$ cat config.mk
export PLATFORM = asap7
export DESIGN_NAME = conv_accumulator
export DESIGN_NICKNAME = d
export VERILOG_FILES = /design/src/rtl/ttpu_pkg.sv /design/src/rtl/mac_lane.sv /design/src/rtl/conv_accumulator.sv
export SDC_FILE = /design/constraint.sdc
export NUM_CORES = 2
export LEC_CHECK = 0
export BUFFER_PORTS_ARGS = -buffer_cell BUFx2_ASAP7_75t_R
export CORE_MARGIN = 2
export CORE_UTILIZATION = 55
export CORNER = BC
export DETAILED_ROUTE_END_ITERATION = 10
export GPL_ROUTABILITY_DRIVEN = 0
export PLACE_DENSITY = 0.73
export SLEW_MARGIN = 40
export SYNTH_ARGS = -nofsm -noshare
export SYNTH_HDL_FRONTEND = slang
export SYNTH_HIERARCHICAL = 1
export SYNTH_MINIMUM_KEEP_SIZE = 0
export SYNTH_SLANG_ARGS = --single-unit
export TNS_END_PERCENT = 50
$ cat constraint.sdc
# times in ps, capacitances in fF
create_clock -name clk_i -period 750 [get_ports clk_i]
set_input_delay 0 -clock clk_i [delete_from_list [all_inputs] [get_ports clk_i]]
set_output_delay 0 -clock clk_i [all_outputs]
set_load 0.5 [all_outputs]
$ cat src/rtl/ttpu_pkg.sv
// Shared types and helpers for the convolution accumulator: FSM states,
// address/kernel width helpers and the saturation classifier.
package ttpu_pkg;

    typedef enum logic [1:0] {
        IDLE,
        ACCUM,
        FLUSH
    } state_e;

    typedef enum logic [1:0] {
        SAT_NONE,
        SAT_POS,
        SAT_NEG
    } sat_e;

    // Widest accumulator the classifier accepts; callers sign-extend into it.
    localparam int SAT_W = 128;

    function automatic int addr_w(input int w, input int h);
        return $clog2(w * h);
    endfunction

    function automatic int kdim_w(input int w);
        return $clog2(w);
    endfunction

    // Tells the caller whether v lies above, below or inside the signed dw-bit range.
    function automatic sat_e sat_class(input logic signed [SAT_W-1:0] v, input int dw);
        logic signed [SAT_W-1:0] hi;
        logic signed [SAT_W-1:0] lo;
        hi = (SAT_W'(1) << (dw - 1)) - SAT_W'(1);
        lo = ~hi;
        if (v > hi) return SAT_POS;
        if (v < lo) return SAT_NEG;
        return SAT_NONE;
    endfunction

endpackage

$ cat src/rtl/mac_lane.sv
// One lane: registered product (S1), running accumulator (S2) and
// saturated result register (S3).
module mac_lane
    import ttpu_pkg::*;
#(
    parameter int DATA_WIDTH = 16,
    parameter int ACC_WIDTH  = 38
) (
    input  logic                         clk_i,
    input  logic                         rst_n_i,
    input  logic                         clr_i,
    input  logic                         beat_i,
    input  logic signed [DATA_WIDTH-1:0] a_i,
    input  logic signed [DATA_WIDTH-1:0] b_i,
    input  logic                         s1_vld_i,
    input  logic                         s1_first_i,
    input  logic                         s2_last_i,
    output logic        [DATA_WIDTH-1:0] data_o
);

    logic signed [2*DATA_WIDTH-1:0] prod_q, prod_d;
    logic signed [ACC_WIDTH-1:0]    acc_q, acc_d, prod_ext;
    logic        [DATA_WIDTH-1:0]   data_q, data_d;
    sat_e                           sat;

    assign prod_d   = beat_i ? ((2*DATA_WIDTH)'(a_i) * (2*DATA_WIDTH)'(b_i)) : prod_q;
    assign prod_ext = ACC_WIDTH'(prod_q);
    assign sat      = sat_class(SAT_W'(acc_q), DATA_WIDTH);

    // The first tap of a window loads the product directly, so windows abut with no bubble.
    always_comb begin
        acc_d = acc_q;
        if (clr_i)         acc_d = '0;
        else if (s1_vld_i) acc_d = s1_first_i ? prod_ext : acc_q + prod_ext;
    end

    always_comb begin
        data_d = data_q;
        if (s2_last_i) begin
            case (sat)
                SAT_POS: data_d = {1'b0, {(DATA_WIDTH-1){1'b1}}};
                SAT_NEG: data_d = {1'b1, {(DATA_WIDTH-1){1'b0}}};
                default: data_d = acc_q[DATA_WIDTH-1:0];
            endcase
        end
    end

    always_ff @(posedge clk_i or negedge rst_n_i) begin
        if (!rst_n_i) begin
            prod_q <= '0;
            acc_q  <= '0;
            data_q <= '0;
        end else begin
            prod_q <= prod_d;
            acc_q  <= acc_d;
            data_q <= data_d;
        end
    end

    assign data_o = data_q;

endmodule

$ cat src/rtl/conv_accumulator.sv
// Multiply-accumulate over k*k kernel windows across NUM_UNITS lanes, writing
// one saturated NUM_UNITS-wide beat per window to scratch memory.
module conv_accumulator
    import ttpu_pkg::*;
#(
    parameter  int DATA_WIDTH   = 16,
    parameter  int IMAGE_WIDTH  = 8,
    parameter  int IMAGE_HEIGHT = 8,
    parameter  int NUM_UNITS    = 2,
    parameter  int ACC_WIDTH    = 2*DATA_WIDTH + 2*$clog2(IMAGE_WIDTH),
    localparam int ADDR_W       = addr_w(IMAGE_WIDTH, IMAGE_HEIGHT),
    localparam int KW           = kdim_w(IMAGE_WIDTH)
) (
    input  logic                                  clk_i,
    input  logic                                  rst_n_i,
    input  logic                                  start_i,
    input  logic [KW-1:0]                         kernel_dim_i,
    input  logic [ADDR_W-1:0]                     num_windows_i,
    input  logic [ADDR_W-1:0]                     base_addr_i,
    input  logic                                  en_in_1_i,
    input  logic                                  en_in_2_i,
    input  logic [NUM_UNITS-1:0][DATA_WIDTH-1:0]  in_1_i,
    input  logic [NUM_UNITS-1:0][DATA_WIDTH-1:0]  in_2_i,
    output logic                                  wr_en_o,
    output logic [NUM_UNITS-1:0][ADDR_W-1:0]      wr_addr_o,
    output logic [NUM_UNITS-1:0][DATA_WIDTH-1:0]  wr_data_o,
    output logic                                  busy_o,
    output logic                                  done_o,
    output logic                                  err_o
);

    state_e               state_q;
    logic [2*KW-1:0]      taps_q, tap_cnt_q;
    logic [ADDR_W-1:0]    nwin_q, base_q, win_cnt_q;
    logic                 busy_q, done_q, err_q;

    logic                 s1_vld_q, s1_first_q, s1_last_q, s2_last_q, wr_en_q;
    logic [ADDR_W-1:0]    s1_win_q, s2_win_q;
    logic [NUM_UNITS-1:0][ADDR_W-1:0] wr_addr_q, wr_addr_d;

    logic beat, tap_last, win_last, start_ok;

    assign beat     = (state_q == ACCUM) && en_in_1_i && en_in_2_i;
    assign tap_last = (tap_cnt_q == taps_q - (2*KW)'(1));
    assign win_last = (win_cnt_q == nwin_q - ADDR_W'(1));
    assign start_ok = (state_q == IDLE) && start_i;

    always_ff @(posedge clk_i or negedge rst_n_i) begin
        if (!rst_n_i) begin
            state_q   <= IDLE;
            taps_q    <= '0;
            tap_cnt_q <= '0;
            nwin_q    <= '0;
            base_q    <= '0;
            win_cnt_q <= '0;
            busy_q    <= 1'b0;
            done_q    <= 1'b0;
            err_q     <= 1'b0;
        end else begin
            done_q <= 1'b0;
            case (state_q)
                IDLE: begin
                    if (start_i) begin
                        taps_q    <= (2*KW)'(kernel_dim_i) * (2*KW)'(kernel_dim_i);
                        nwin_q    <= num_windows_i;
                        base_q    <= base_addr_i;
                        tap_cnt_q <= '0;
                        win_cnt_q <= '0;
                        err_q     <= (kernel_dim_i == '0);
                        if (kernel_dim_i == '0 || num_windows_i == '0) begin
                            done_q <= 1'b1;
                        end else begin
                            state_q <= ACCUM;
                            busy_q  <= 1'b1;
                        end
                    end
                end
                ACCUM: begin
                    if (en_in_1_i ^ en_in_2_i) err_q <= 1'b1;
                    if (beat) begin
                        if (tap_last) begin
                            tap_cnt_q <= '0;
                            win_cnt_q <= win_cnt_q + ADDR_W'(1);
                            if (win_last) state_q <= FLUSH;
                        end else begin
                            tap_cnt_q <= tap_cnt_q + (2*KW)'(1);
                        end
                    end
                end
                FLUSH: begin
                    // Earlier windows may still be writing; finish on the last write only.
                    if (wr_en_q && !s2_last_q && !s1_vld_q) begin
                        state_q <= IDLE;
                        busy_q  <= 1'b0;
                        done_q  <= 1'b1;
                    end
                end
                default: state_q <= IDLE;
            endcase
        end
    end

    always_comb begin
        wr_addr_d = '0;
        for (int i = 0; i < NUM_UNITS; i++)
            wr_addr_d[i] = base_q + s2_win_q * ADDR_W'(NUM_UNITS) + ADDR_W'(i);
    end

    always_ff @(posedge clk_i or negedge rst_n_i) begin
        if (!rst_n_i) begin
            s1_vld_q   <= 1'b0;
            s1_first_q <= 1'b0;
            s1_last_q  <= 1'b0;
            s1_win_q   <= '0;
            s2_last_q  <= 1'b0;
            s2_win_q   <= '0;
            wr_en_q    <= 1'b0;
            wr_addr_q  <= '0;
        end else begin
            s1_vld_q   <= beat;
            s1_first_q <= (tap_cnt_q == '0);
            s1_last_q  <= tap_last;
            s1_win_q   <= win_cnt_q;
            s2_last_q  <= s1_vld_q && s1_last_q;
            s2_win_q   <= s1_win_q;
            wr_en_q    <= s2_last_q;
            if (s2_last_q) wr_addr_q <= wr_addr_d;
        end
    end

    for (genvar i = 0; i < NUM_UNITS; i++) begin : g_lane
        mac_lane #(
            .DATA_WIDTH (DATA_WIDTH),
            .ACC_WIDTH  (ACC_WIDTH)
        ) u_lane (
            .clk_i      (clk_i),
            .rst_n_i    (rst_n_i),
            .clr_i      (start_ok),
            .beat_i     (beat),
            .a_i        (in_1_i[i]),
            .b_i        (in_2_i[i]),
            .s1_vld_i   (s1_vld_q),
            .s1_first_i (s1_first_q),
            .s2_last_i  (s2_last_q),
            .data_o     (wr_data_o[i])
        );
    end

    assign wr_en_o   = wr_en_q;
    assign wr_addr_o = wr_addr_q;
    assign busy_o    = busy_q;
    assign done_o    = done_q;
    assign err_o     = err_q;

endmodule

$ cat asap7_excerpts/config.mk
# From asap7/config.mk (excerpt)
# A value set with ?= is a default, which the design's own settings replace.
export DONT_USE_CELLS          = *x1p*_ASAP7* *xp*_ASAP7*
export DONT_USE_CELLS          += SDF* ICG*
export MIN_ROUTING_LAYER       ?= M2
export MIN_CLK_ROUTING_LAYER   ?= M4
export MAX_ROUTING_LAYER       ?= M7
$ cat asap7_excerpts/tech.lef
# From asap7/lef/asap7_tech_1x_201209.lef (excerpt)
LAYER M1
  TYPE ROUTING ;
  DIRECTION VERTICAL ;
  PITCH 0.036 ;
  WIDTH 0.018 ;
END M1
LAYER M2
  TYPE ROUTING ;
  DIRECTION HORIZONTAL ;
  WIDTH 0.018 ;
  PITCH 0.045 0.036 ;
END M2
LAYER M3
  TYPE ROUTING ;
  DIRECTION VERTICAL ;
  PITCH 0.036 ;
  WIDTH 0.018 ;
END M3
LAYER M4
  TYPE ROUTING ;
  DIRECTION HORIZONTAL ;
  PITCH 0.048 ;
  WIDTH 0.024 ;
END M4
LAYER M5
  TYPE ROUTING ;
  DIRECTION VERTICAL ;
  PITCH 0.048 ;
  WIDTH 0.024 ;
END M5
LAYER M6
  TYPE ROUTING ;
  DIRECTION HORIZONTAL ;
  PITCH 0.064 ;
  WIDTH 0.032 ;
END M6
LAYER M7
  TYPE ROUTING ;
  DIRECTION VERTICAL ;
  PITCH 0.064 ;
  WIDTH 0.032 ;
  TYPE ROUTING ;
  DIRECTION VERTICAL ;
END M7
# From asap7/lef/asap7sc7p5t_28_R_1x_220121a.lef (excerpt)
SITE asap7sc7p5t
  CLASS CORE ;
  SIZE 0.054 BY 0.270 ;
END asap7sc7p5t
$ cat asap7_excerpts/setRC.tcl
# From asap7/setRC.tcl (excerpt)
# kohm/um and fF/um, for estimates until the routed wires are extracted.
set_layer_rc -layer M2 -resistance 4.62311E-02 -capacitance 1.84542E-01
set_layer_rc -layer M3 -resistance 3.63251E-02 -capacitance 1.53955E-01
set_layer_rc -layer M4 -resistance 2.03083E-02 -capacitance 1.89434E-01
set_layer_rc -layer M5 -resistance 1.93005E-02 -capacitance 1.71593E-01
set_layer_rc -layer M6 -resistance 1.18619E-02 -capacitance 1.76146E-01
set_layer_rc -layer M7 -resistance 1.25311E-02 -capacitance 1.47030E-01
set_wire_rc -signal -resistance 3.23151E-02 -capacitance 1.73323E-01
set_wire_rc -clock -resistance 5.13971E-02 -capacitance 1.44549E-01
$ cat asap7_excerpts/cells.lib
/* Excerpt of the cell library that the flow read, with its values unchanged. It holds, for a
   selection of cell families, the type with the most total area after synthesis. It also covers
   part of the worst setup path after layout. Delay tables are given for some arcs of that path. Of
   an arc's conditions, only those that set its delay on the path are kept. Further tables are
   examples, with their first few index points only. Units and nominal conditions, the same in each
   file, are given once. Everything else is left out. */
/* asap7/lib/NLDM/asap7sc7p5t_AO_RVT_FF_nldm_211120.lib.gz */
library (asap7sc7p5t_AO_RVT_FF_nldm_211120) {
  delay_model : table_lookup;
  capacitive_load_unit (1,ff);
  leakage_power_unit : "1pW";
  time_unit : "1ps";
  voltage_unit : "1V";
  input_threshold_pct_fall : 50;
  input_threshold_pct_rise : 50;
  nom_temperature : 0;
  nom_voltage : 0.77;
  output_threshold_pct_fall : 50;
  output_threshold_pct_rise : 50;
  slew_lower_threshold_pct_fall : 10;
  slew_lower_threshold_pct_rise : 10;
  slew_upper_threshold_pct_fall : 90;
  slew_upper_threshold_pct_rise : 90;
  operating_conditions (PVT_0P77V_0C) {
    process : 1;
    temperature : 0;
    voltage : 0.77;
  }
  lu_table_template (delay_template_7x7_x1) {
    variable_1 : input_net_transition;
    variable_2 : total_output_net_capacitance;
  }
  cell (AO21x1_ASAP7_75t_R) {
    area : 0.08748;
    pin (Y) {
      direction : output;
      function : "(A1 * A2) + (B)";
      timing () {
        related_pin : "A1";
        timing_sense : positive_unate;
        timing_type : combinational;
        cell_fall (delay_template_7x7_x1) {
          index_1 ("5, 10, 20, 40, 80, 160, 320");
          index_2 ("0.72, 1.44, 2.88, 5.76, 11.52, 23.04, 46.08");
          values ( \
            "14.2571, 16.4411, 20.2241, 27.1479, 40.5492, 67.1766, 120.356", \
            "15.7496, 17.9323, 21.7202, 28.649, 42.0583, 68.6894, 121.87", \
            "18.6259, 20.8265, 24.6215, 31.5558, 44.9752, 71.6158, 124.8", \
            "22.8343, 25.0844, 28.9883, 36.0342, 49.4996, 76.1285, 129.303", \
            "28.8652, 31.261, 35.103, 42.2648, 55.7363, 82.5066, 135.692", \
            "37.7409, 40.306, 44.4185, 51.5643, 65.0574, 91.8543, 145.171", \
            "51.3679, 54.197, 58.655, 65.942, 79.5256, 106.239, 159.547" \
          );
        }
      }
    }
    pin (A1) {
      direction : input;
      capacitance : 0.620008;
    }
    pin (A2) {
      direction : input;
      capacitance : 0.634173;
    }
    pin (B) {
      direction : input;
      capacitance : 0.634463;
    }
  }
}
/* asap7/lib/NLDM/asap7sc7p5t_INVBUF_RVT_FF_nldm_220122.lib.gz */
library (asap7sc7p5t_INVBUF_RVT_FF_nldm_211120) {
  cell (INVx1_ASAP7_75t_R) {
    area : 0.04374;
    leakage_power () {
      value : 32.6162;
    }
    pin (Y) {
      direction : output;
      function : "!A";
    }
    pin (A) {
      direction : input;
      capacitance : 0.683716;
    }
  }
}
/* asap7/lib/NLDM/asap7sc7p5t_SIMPLE_RVT_FF_nldm_211120.lib.gz */
library (asap7sc7p5t_SIMPLE_RVT_FF_nldm_250407) {
  lu_table_template (delay_template_7x7) {
    variable_1 : input_net_transition;
    variable_2 : total_output_net_capacitance;
  }
  power_lut_template (power_template_7x7) {
    variable_1 : input_transition_time;
    variable_2 : total_output_net_capacitance;
  }
  cell (AND2x2_ASAP7_75t_R) {
    area : 0.08748;
    cell_leakage_power : 91.3895;
    leakage_power () {
      value : 91.3895;
    }
    pin (Y) {
      direction : output;
      function : "(A * B)";
    }
    pin (A) {
      direction : input;
      capacitance : 0.565527;
    }
    pin (B) {
      direction : input;
      capacitance : 0.577011;
    }
  }
  cell (FAx1_ASAP7_75t_R) {
    area : 0.20412;
    cell_leakage_power : 145.43;
    leakage_power () {
      value : 145.43;
    }
    pin (CON) {
      direction : output;
      function : "(!A * !B) + (!A * !CI) + (!B * !CI)";
      internal_power () {
        related_pin : "CI";
        rise_power (power_template_7x7) {
          index_1 ("5, 10, 20");
          index_2 ("0.72, 1.44");
          values ( \
            "0.563796, 0.567679", \
            "0.555499, 0.561588", \
            "0.542444, 0.551325" \
          );
        }
      }
    }
    pin (SN) {
      direction : output;
      function : "(A * B * !CI) + (A * !B * CI) + (!A * B * CI) + (!A * !B * !CI)";
      timing () {
        related_pin : "A";
        timing_sense : positive_unate;
        timing_type : combinational;
        when : "(B * !CI)";
        cell_fall (delay_template_7x7) {
          index_1 ("5, 10, 20, 40, 80, 160, 320");
          index_2 ("0.72, 1.44, 2.88, 5.76, 11.52, 23.04, 46.08");
          values ( \
            "26.9074, 35.9573, 53.8866, 89.5446, 160.719, 303.03, 587.386", \
            "28.2328, 37.3191, 55.275, 90.941, 162.141, 304.508, 589.011", \
            "30.541, 39.719, 57.7367, 93.4378, 164.741, 307.017, 591.633", \
            "34.4299, 43.9708, 62.355, 98.2969, 169.592, 311.942, 596.311", \
            "40.7412, 51.1259, 70.4789, 107.418, 179.176, 321.575, 606.08", \
            "49.6909, 61.5897, 83.4369, 123.359, 197.517, 340.925, 625.303", \
            "63.1944, 77.2056, 102.421, 147.541, 228.737, 377.575, 664.641" \
          );
        }
      }
      timing () {
        related_pin : "A";
        timing_sense : non_unate;
        timing_type : combinational;
        cell_fall (delay_template_7x7) {
          index_1 ("5, 10, 20, 40, 80, 160, 320");
          index_2 ("0.72, 1.44, 2.88, 5.76, 11.52, 23.04, 46.08");
          values ( \
            "26.9074, 35.9573, 53.8866, 89.5446, 160.719, 303.03, 587.386", \
            "28.2328, 37.3191, 55.275, 90.941, 162.141, 304.508, 589.011", \
            "30.541, 39.719, 57.7367, 93.4378, 164.741, 307.017, 591.633", \
            "34.4299, 43.9708, 62.355, 98.2969, 169.592, 311.942, 596.311", \
            "40.7412, 51.1259, 70.4789, 107.418, 179.176, 321.575, 606.08", \
            "49.6909, 61.5897, 83.4369, 123.359, 197.517, 340.925, 625.303", \
            "63.1944, 77.2056, 102.421, 147.541, 228.737, 377.575, 664.641" \
          );
        }
      }
    }
    pin (A) {
      direction : input;
      capacitance : 2.04328;
    }
    pin (B) {
      direction : input;
      capacitance : 2.24198;
    }
    pin (CI) {
      direction : input;
      capacitance : 1.65129;
    }
  }
}
/* asap7/lib/NLDM/asap7sc7p5t_SEQ_RVT_FF_nldm_220123.lib */
library (asap7sc7p5t_SEQ_RVT_FF_nldm_220123) {
  power_lut_template (passive_power_template_7x1) {
    variable_1 : input_transition_time;
  }
  cell (DFFASRHQNx1_ASAP7_75t_R) {
    area : 0.37908;
    leakage_power () {
      value : 190.671;
    }
    pin (QN) {
      direction : output;
      function : "IQN";
    }
    pin (CLK) {
      direction : input;
      capacitance : 0.503152;
      internal_power () {
        when : "(!D * !RESETN * !SETN * !QN)";
        rise_power (passive_power_template_7x1) {
          index_1 ("5, 10");
          values ( \
            "0.3345, 0.32966" \
          );
        }
      }
    }
    pin (D) {
      direction : input;
      capacitance : 0.623429;
    }
    pin (RESETN) {
      direction : input;
      capacitance : 0.802909;
    }
    pin (SETN) {
      direction : input;
      capacitance : 1.16446;
    }
    ff (IQN,IQNN) {
      clear : "!SETN";
      clocked_on : "CLK";
      next_state : "!D";
      preset : "!RESETN";
    }
  }
}
---- Cells and area after synthesis, for the excerpt's cell types ----
cells by type
  cell type         number  area of all instances (sq um)
  FAx1              477     97.365
  DFFASRHQNx1       233     88.326
  AND2x2            542     47.414
  INVx1             980     42.865
  AO21x1            196     17.146
  other types (46)  2144    238.252
  all cells         4572    531.368

---- Cell delays on the worst setup path of the routed design ----
With extracted wires. A load is pins plus wire; the timer also models wire resistance, so a delay can differ from the table's value at that load.
start of the path
  kind .................................... input-to-reg
  input arrival ........................... 0.0 ps
arc by arc
  cell type  arc        edge in and out  wire delay to the input (ps)  input slew (ps)  load (fF)  cell delay (ps)  arrival at the output (ps)
  BUFx2      A -> Y     fall -> fall     0.1                           0.2              17.15      28.4             28.4
  AND2x2     A -> Y     fall -> fall     6.8                           53.6             2.09       28.7             63.8
  FAx1       A -> CON   fall -> rise     0.1                           10.4             2.38       24.1             88.1
  FAx1       CON -> SN  rise -> fall     0.0                           41.5             0.77       14.2             102.3
  INVx1      A -> Y     fall -> rise     0.1                           20.1             2.17       13.8             116.2
  FAx1       A -> SN    rise -> fall     0.2                           18.0             2.57       52.6             168.9
  FAx1       A -> SN    fall -> fall     0.4                           54.6             2.56       60.5             229.8
  FAx1       A -> SN    fall -> fall     0.4                           55.2             0.83       38.3             268.4
  INVx1      A -> Y     fall -> rise     0.1                           28.6             2.36       16.4             285.0
  FAx1       B -> CON   rise -> fall     0.2                           21.1             0.76       16.9             302.0
  FAx1       CON -> SN  fall -> rise     0.0                           20.0             0.82       13.2             315.2
  INVx1      A -> Y     rise -> fall     0.1                           27.5             2.27       13.9             329.2
  FAx1       B -> CON   fall -> rise     0.1                           17.8             5.90       45.4             374.8
  FAx1       CON -> SN  rise -> fall     0.0                           83.3             3.78       35.6             410.4
  XOR2x2     A -> Y     fall -> rise     0.3                           77.6             3.09       39.6             450.2
  NAND2x1    A -> Y     rise -> fall     0.2                           15.0             1.66       9.3              459.7
  OR4x1      D -> Y     fall -> fall     0.1                           11.7             2.07       31.4             491.2
  OA211x2    A2 -> Y    fall -> fall     0.2                           17.3             2.06       26.9             518.3
  OR3x1      C -> Y     fall -> fall     0.2                           12.9             4.11       30.8             549.3
  OA21x2     A1 -> Y    fall -> fall     0.5                           26.2             2.79       23.5             573.4
  AO221x1    C -> Y     fall -> fall     0.2                           11.9             3.04       29.7             603.3
  AO21x1     A1 -> Y    fall -> fall     0.2                           20.5             0.76       18.8             622.3
  AO221x1    B1 -> Y    fall -> fall     0.1                           9.2              1.06       21.1             643.5
  XNOR2x2    B -> Y     fall -> rise     0.1                           10.4             0.67       20.6             664.3
  AO21x1     A2 -> Y    rise -> rise     0.0                           6.6              0.81       13.1             677.4
end of the path
  arrival time ............................ 677.5 ps
  required time ........................... 799.6 ps
  setup slack ............................. 122.1 ps

==> out/qor.yml <==
cts:
  clkTransAtPathRegs_ps: 14
  cts.sinks: 233
  cts_buffer_depth: 3
  numCtsBuffers: 14
  cts_tree: "built"
  clk_latency_ps: 65
  htree_levels: 1
  clockRootBuffer: "BUFx8"
worst_setup_path:
  path_max_fanout: 20
  r2r_cells: 9
  start_kind: "input port"
  criticalPathCategory: "in -> reg"
  cp.arrival_ps: 677
  required_ps: 800
  end_kind: "register"
sta:
  max_freq_mhz: 1590
  slew_violations: 0
  finClkSkew_ps: 6.46
  worst_slew_pin_slew_ps: 185
  hold_violations: 0
  finalCriticalPeriod_ps: 628
  setup_viol: 0
  slew-limit-headroom_pct: 42.1
  fin_tns_setup_ps: 0
  rsz0062_at_grt: "no"
  fin_crit_sh_pct: 83.7
finish:
  nets: 5333
  insertedDiodeCount: 0
  n_fill_cell: 5141
  flow.area_growth_from_synthesis_pct: 3.93
  fin_util_pct: 57.9
  drive_gt1_share_pct: 36.1
  fin_area_sq_um: 552
floorplanning:
  dieArea_sq_um: 1230
  fp.dieH_microns: 35.1
  start_util_pct: 55.7
  die-width_microns: 35.1
  row_count: 114
  core_sq_um: 954
  num_io_pins: 132
drt:
  wl_per_cell_microns: 2.06
  wirelength_microns: 10400
  drtPass1Iterations: 5
  viasPerCell: 7.27
  drtIter0Drc: 991
  drc: 0
  dr_total_vias: 36800
  ant_nets: 0
min_path:
  hold_path_class: "in -> async"
global_routing:
  grt_overflow: 0
  grt_pass1_vias: 34200
  track_usage_pct: 10.2
  grt_pass1_wl_microns: 17100
  grt_max_degree: 99
synthesis:
  synth_common_cells: "INVx1, AND2x2, FAx1, BUFx2, DFFASRHQNx1"
  synth.distinct_cells: 51
  yosys-top-cells-area: "FAx1, DFFASRHQNx1, AND2x2"
  synth-seq-cells: 233
  synth_top_cell_by_area: "FAx1"
  synth.yosys.seq_area_share_pct: 16.6
  syn_area_sq_um: 531
  yosysMostFrequentCell: "INVx1"
  async_flop_share_pct: 100
  synth.yosys.warnings: 34
  synth_top_flop_cell: "DFFASRHQNx1"
  synthesis.instances: 4572
  avgSynthCellArea_sq_um: 0.116
  synth_top_area_share_pct: 18.3
run:
  maxCapViolations: 0
place:
  post-dp-hpwl_microns: 8150
  placed_area_sq_um: 539
  port_buffers: 131
outcome:
  outcome: "completed"
## worst max-delay path, cell delays in order
cell	delay, ps
BUFx2	28
AND2x2	29
FAx1	38
INVx1	14
FAx1	53
FAx1	60
FAx1	38
INVx1	16
FAx1	30
INVx1	14
FAx1	81
XOR2x2	40
NAND2x1	9
OR4x1	31
OA211x2	27
OR3x1	31
OA21x2	24
AO221x1	30
AO21x1	19
AO221x1	21
XNOR2x2	21
AO21x1	13
## registers in the layout (all words and copies together), names as in the netlist, 2 cells and up
name,flops
base_q,6
g_lane.u_lane/prod_q,64
tap_cnt_q,6
nwin_q,6
g_lane.u_lane/data_o,32
s1_win_q,5
state_q,2
taps_q,5
win_cnt_q,6
wr_addr_o,12
s2_win_q,5
g_lane.u_lane/acc_q,76
## path summary, 6_finish.rpt
check	start	end	slack (ps)
max	in_2_i[18]	g_lane[1].u_lane/prod_q[29]$_DFFE_PN0P_	122
min	rst_n_i	g_lane[1].u_lane/data_o[14]$_DFFE_PN0P_	1
max reg2reg	state_q[0]$_DFFE_PN0P_	g_lane[1].u_lane/acc_q[35]$_DFFE_PN0P_	288
min reg2reg	s1_win_q[4]$_DFF_PN0_	s2_win_q[4]$_DFF_PN0_	31
max in group asynchronous	rst_n_i	g_lane[0].u_lane/prod_q[28]$_DFFE_PN0P_	692
min in group clk_i	start_i	busy_o$_DFFE_PN0P_	5
## cells in the final DEF (no fill, tap or decap), types with 107 or more instances in the layout
master	instances
AND2x2	542
AND3x1	114
AO21x1	196
BUFx2	229
DFFASRHQNx1	233
FAx1	477
INVx1	974
MAJx2	126
NAND2x1	169
NOR2x1	155
OA21x2	200
OR2x2	107
OR3x1	119
TIEHIx1	233
XNOR2x2	215
XOR2x2	150
## stage by stage
step / worst slack, ps / std cells / hold WS (ps)
final: 122 / 5066 / 1.45
after global routing: 97.3 / 5066 / 1.99
after CTS: 126 / 5062 / 0.766
after detailed placement: 58.8 / 4939 / 15.5
after global placement: 67.1 / 4939 / 15.5
after floorplan: 96.5 / 4802 / -16.9
## final cells by class
cell class / instances / area [sq um] / share of cell area (%)
sequential: 233 / 88.3 / 16.0
tap: 286 / 8.34 / 1.51
clock inverter: 7 / 0.583 / 0.106
tie: 233 / 10.2 / 1.85
multi-input combinational: 3057 / 378 / 68.4
timing repair buffer: 251 / 19.4 / 3.51
inverter: 982 / 43.1 / 7.80
clock buffer: 17 / 4.68 / 0.847
## per-layer routing
| layer | wire, microns | GRT usage [%] | vias to the layer above | share of wire, % |
|---|---|---|---|---|
| M1 | - | - | 13300 | - |
| M2 | 4010 | 26.3 | 21100 | 38 |
| M3 | 5100 | 20.5 | 2334 | 49 |
| M4 | 1200 | 1.78 | 89 | 11 |
| M5 | 110 | 0.814 | 0 | 1.1 |
| M6 | 0 | 0 | 0 | 0 |
| M7 | 0 | 0 | - | 0 |
## logic make-up (layout without fill, tap and decap cells)
family	count (synthesis)	count (layout)	synth area share, %
other	3	233	0.0247
DFF	233	233	16.6
xor gates and xnor gates	368	368	11.1
adders and majority gates	603	603	21.4
and+or+nand+nor	1325	1325	22.4
buffers and inverters	1279	1257	12.3
AOI/OAI and AO/OA	761	761	16.2
## repair_timing
action	4_1_cts	5_1_grt
hold buffers	99	0
setup buffers	0	0
hold endpoints to repair	106	0
endpoints found under the setup margin	0	0
Power is not shown: default switching activity piles up to over one toggle a cycle in this logic, so the estimate is an artifact.
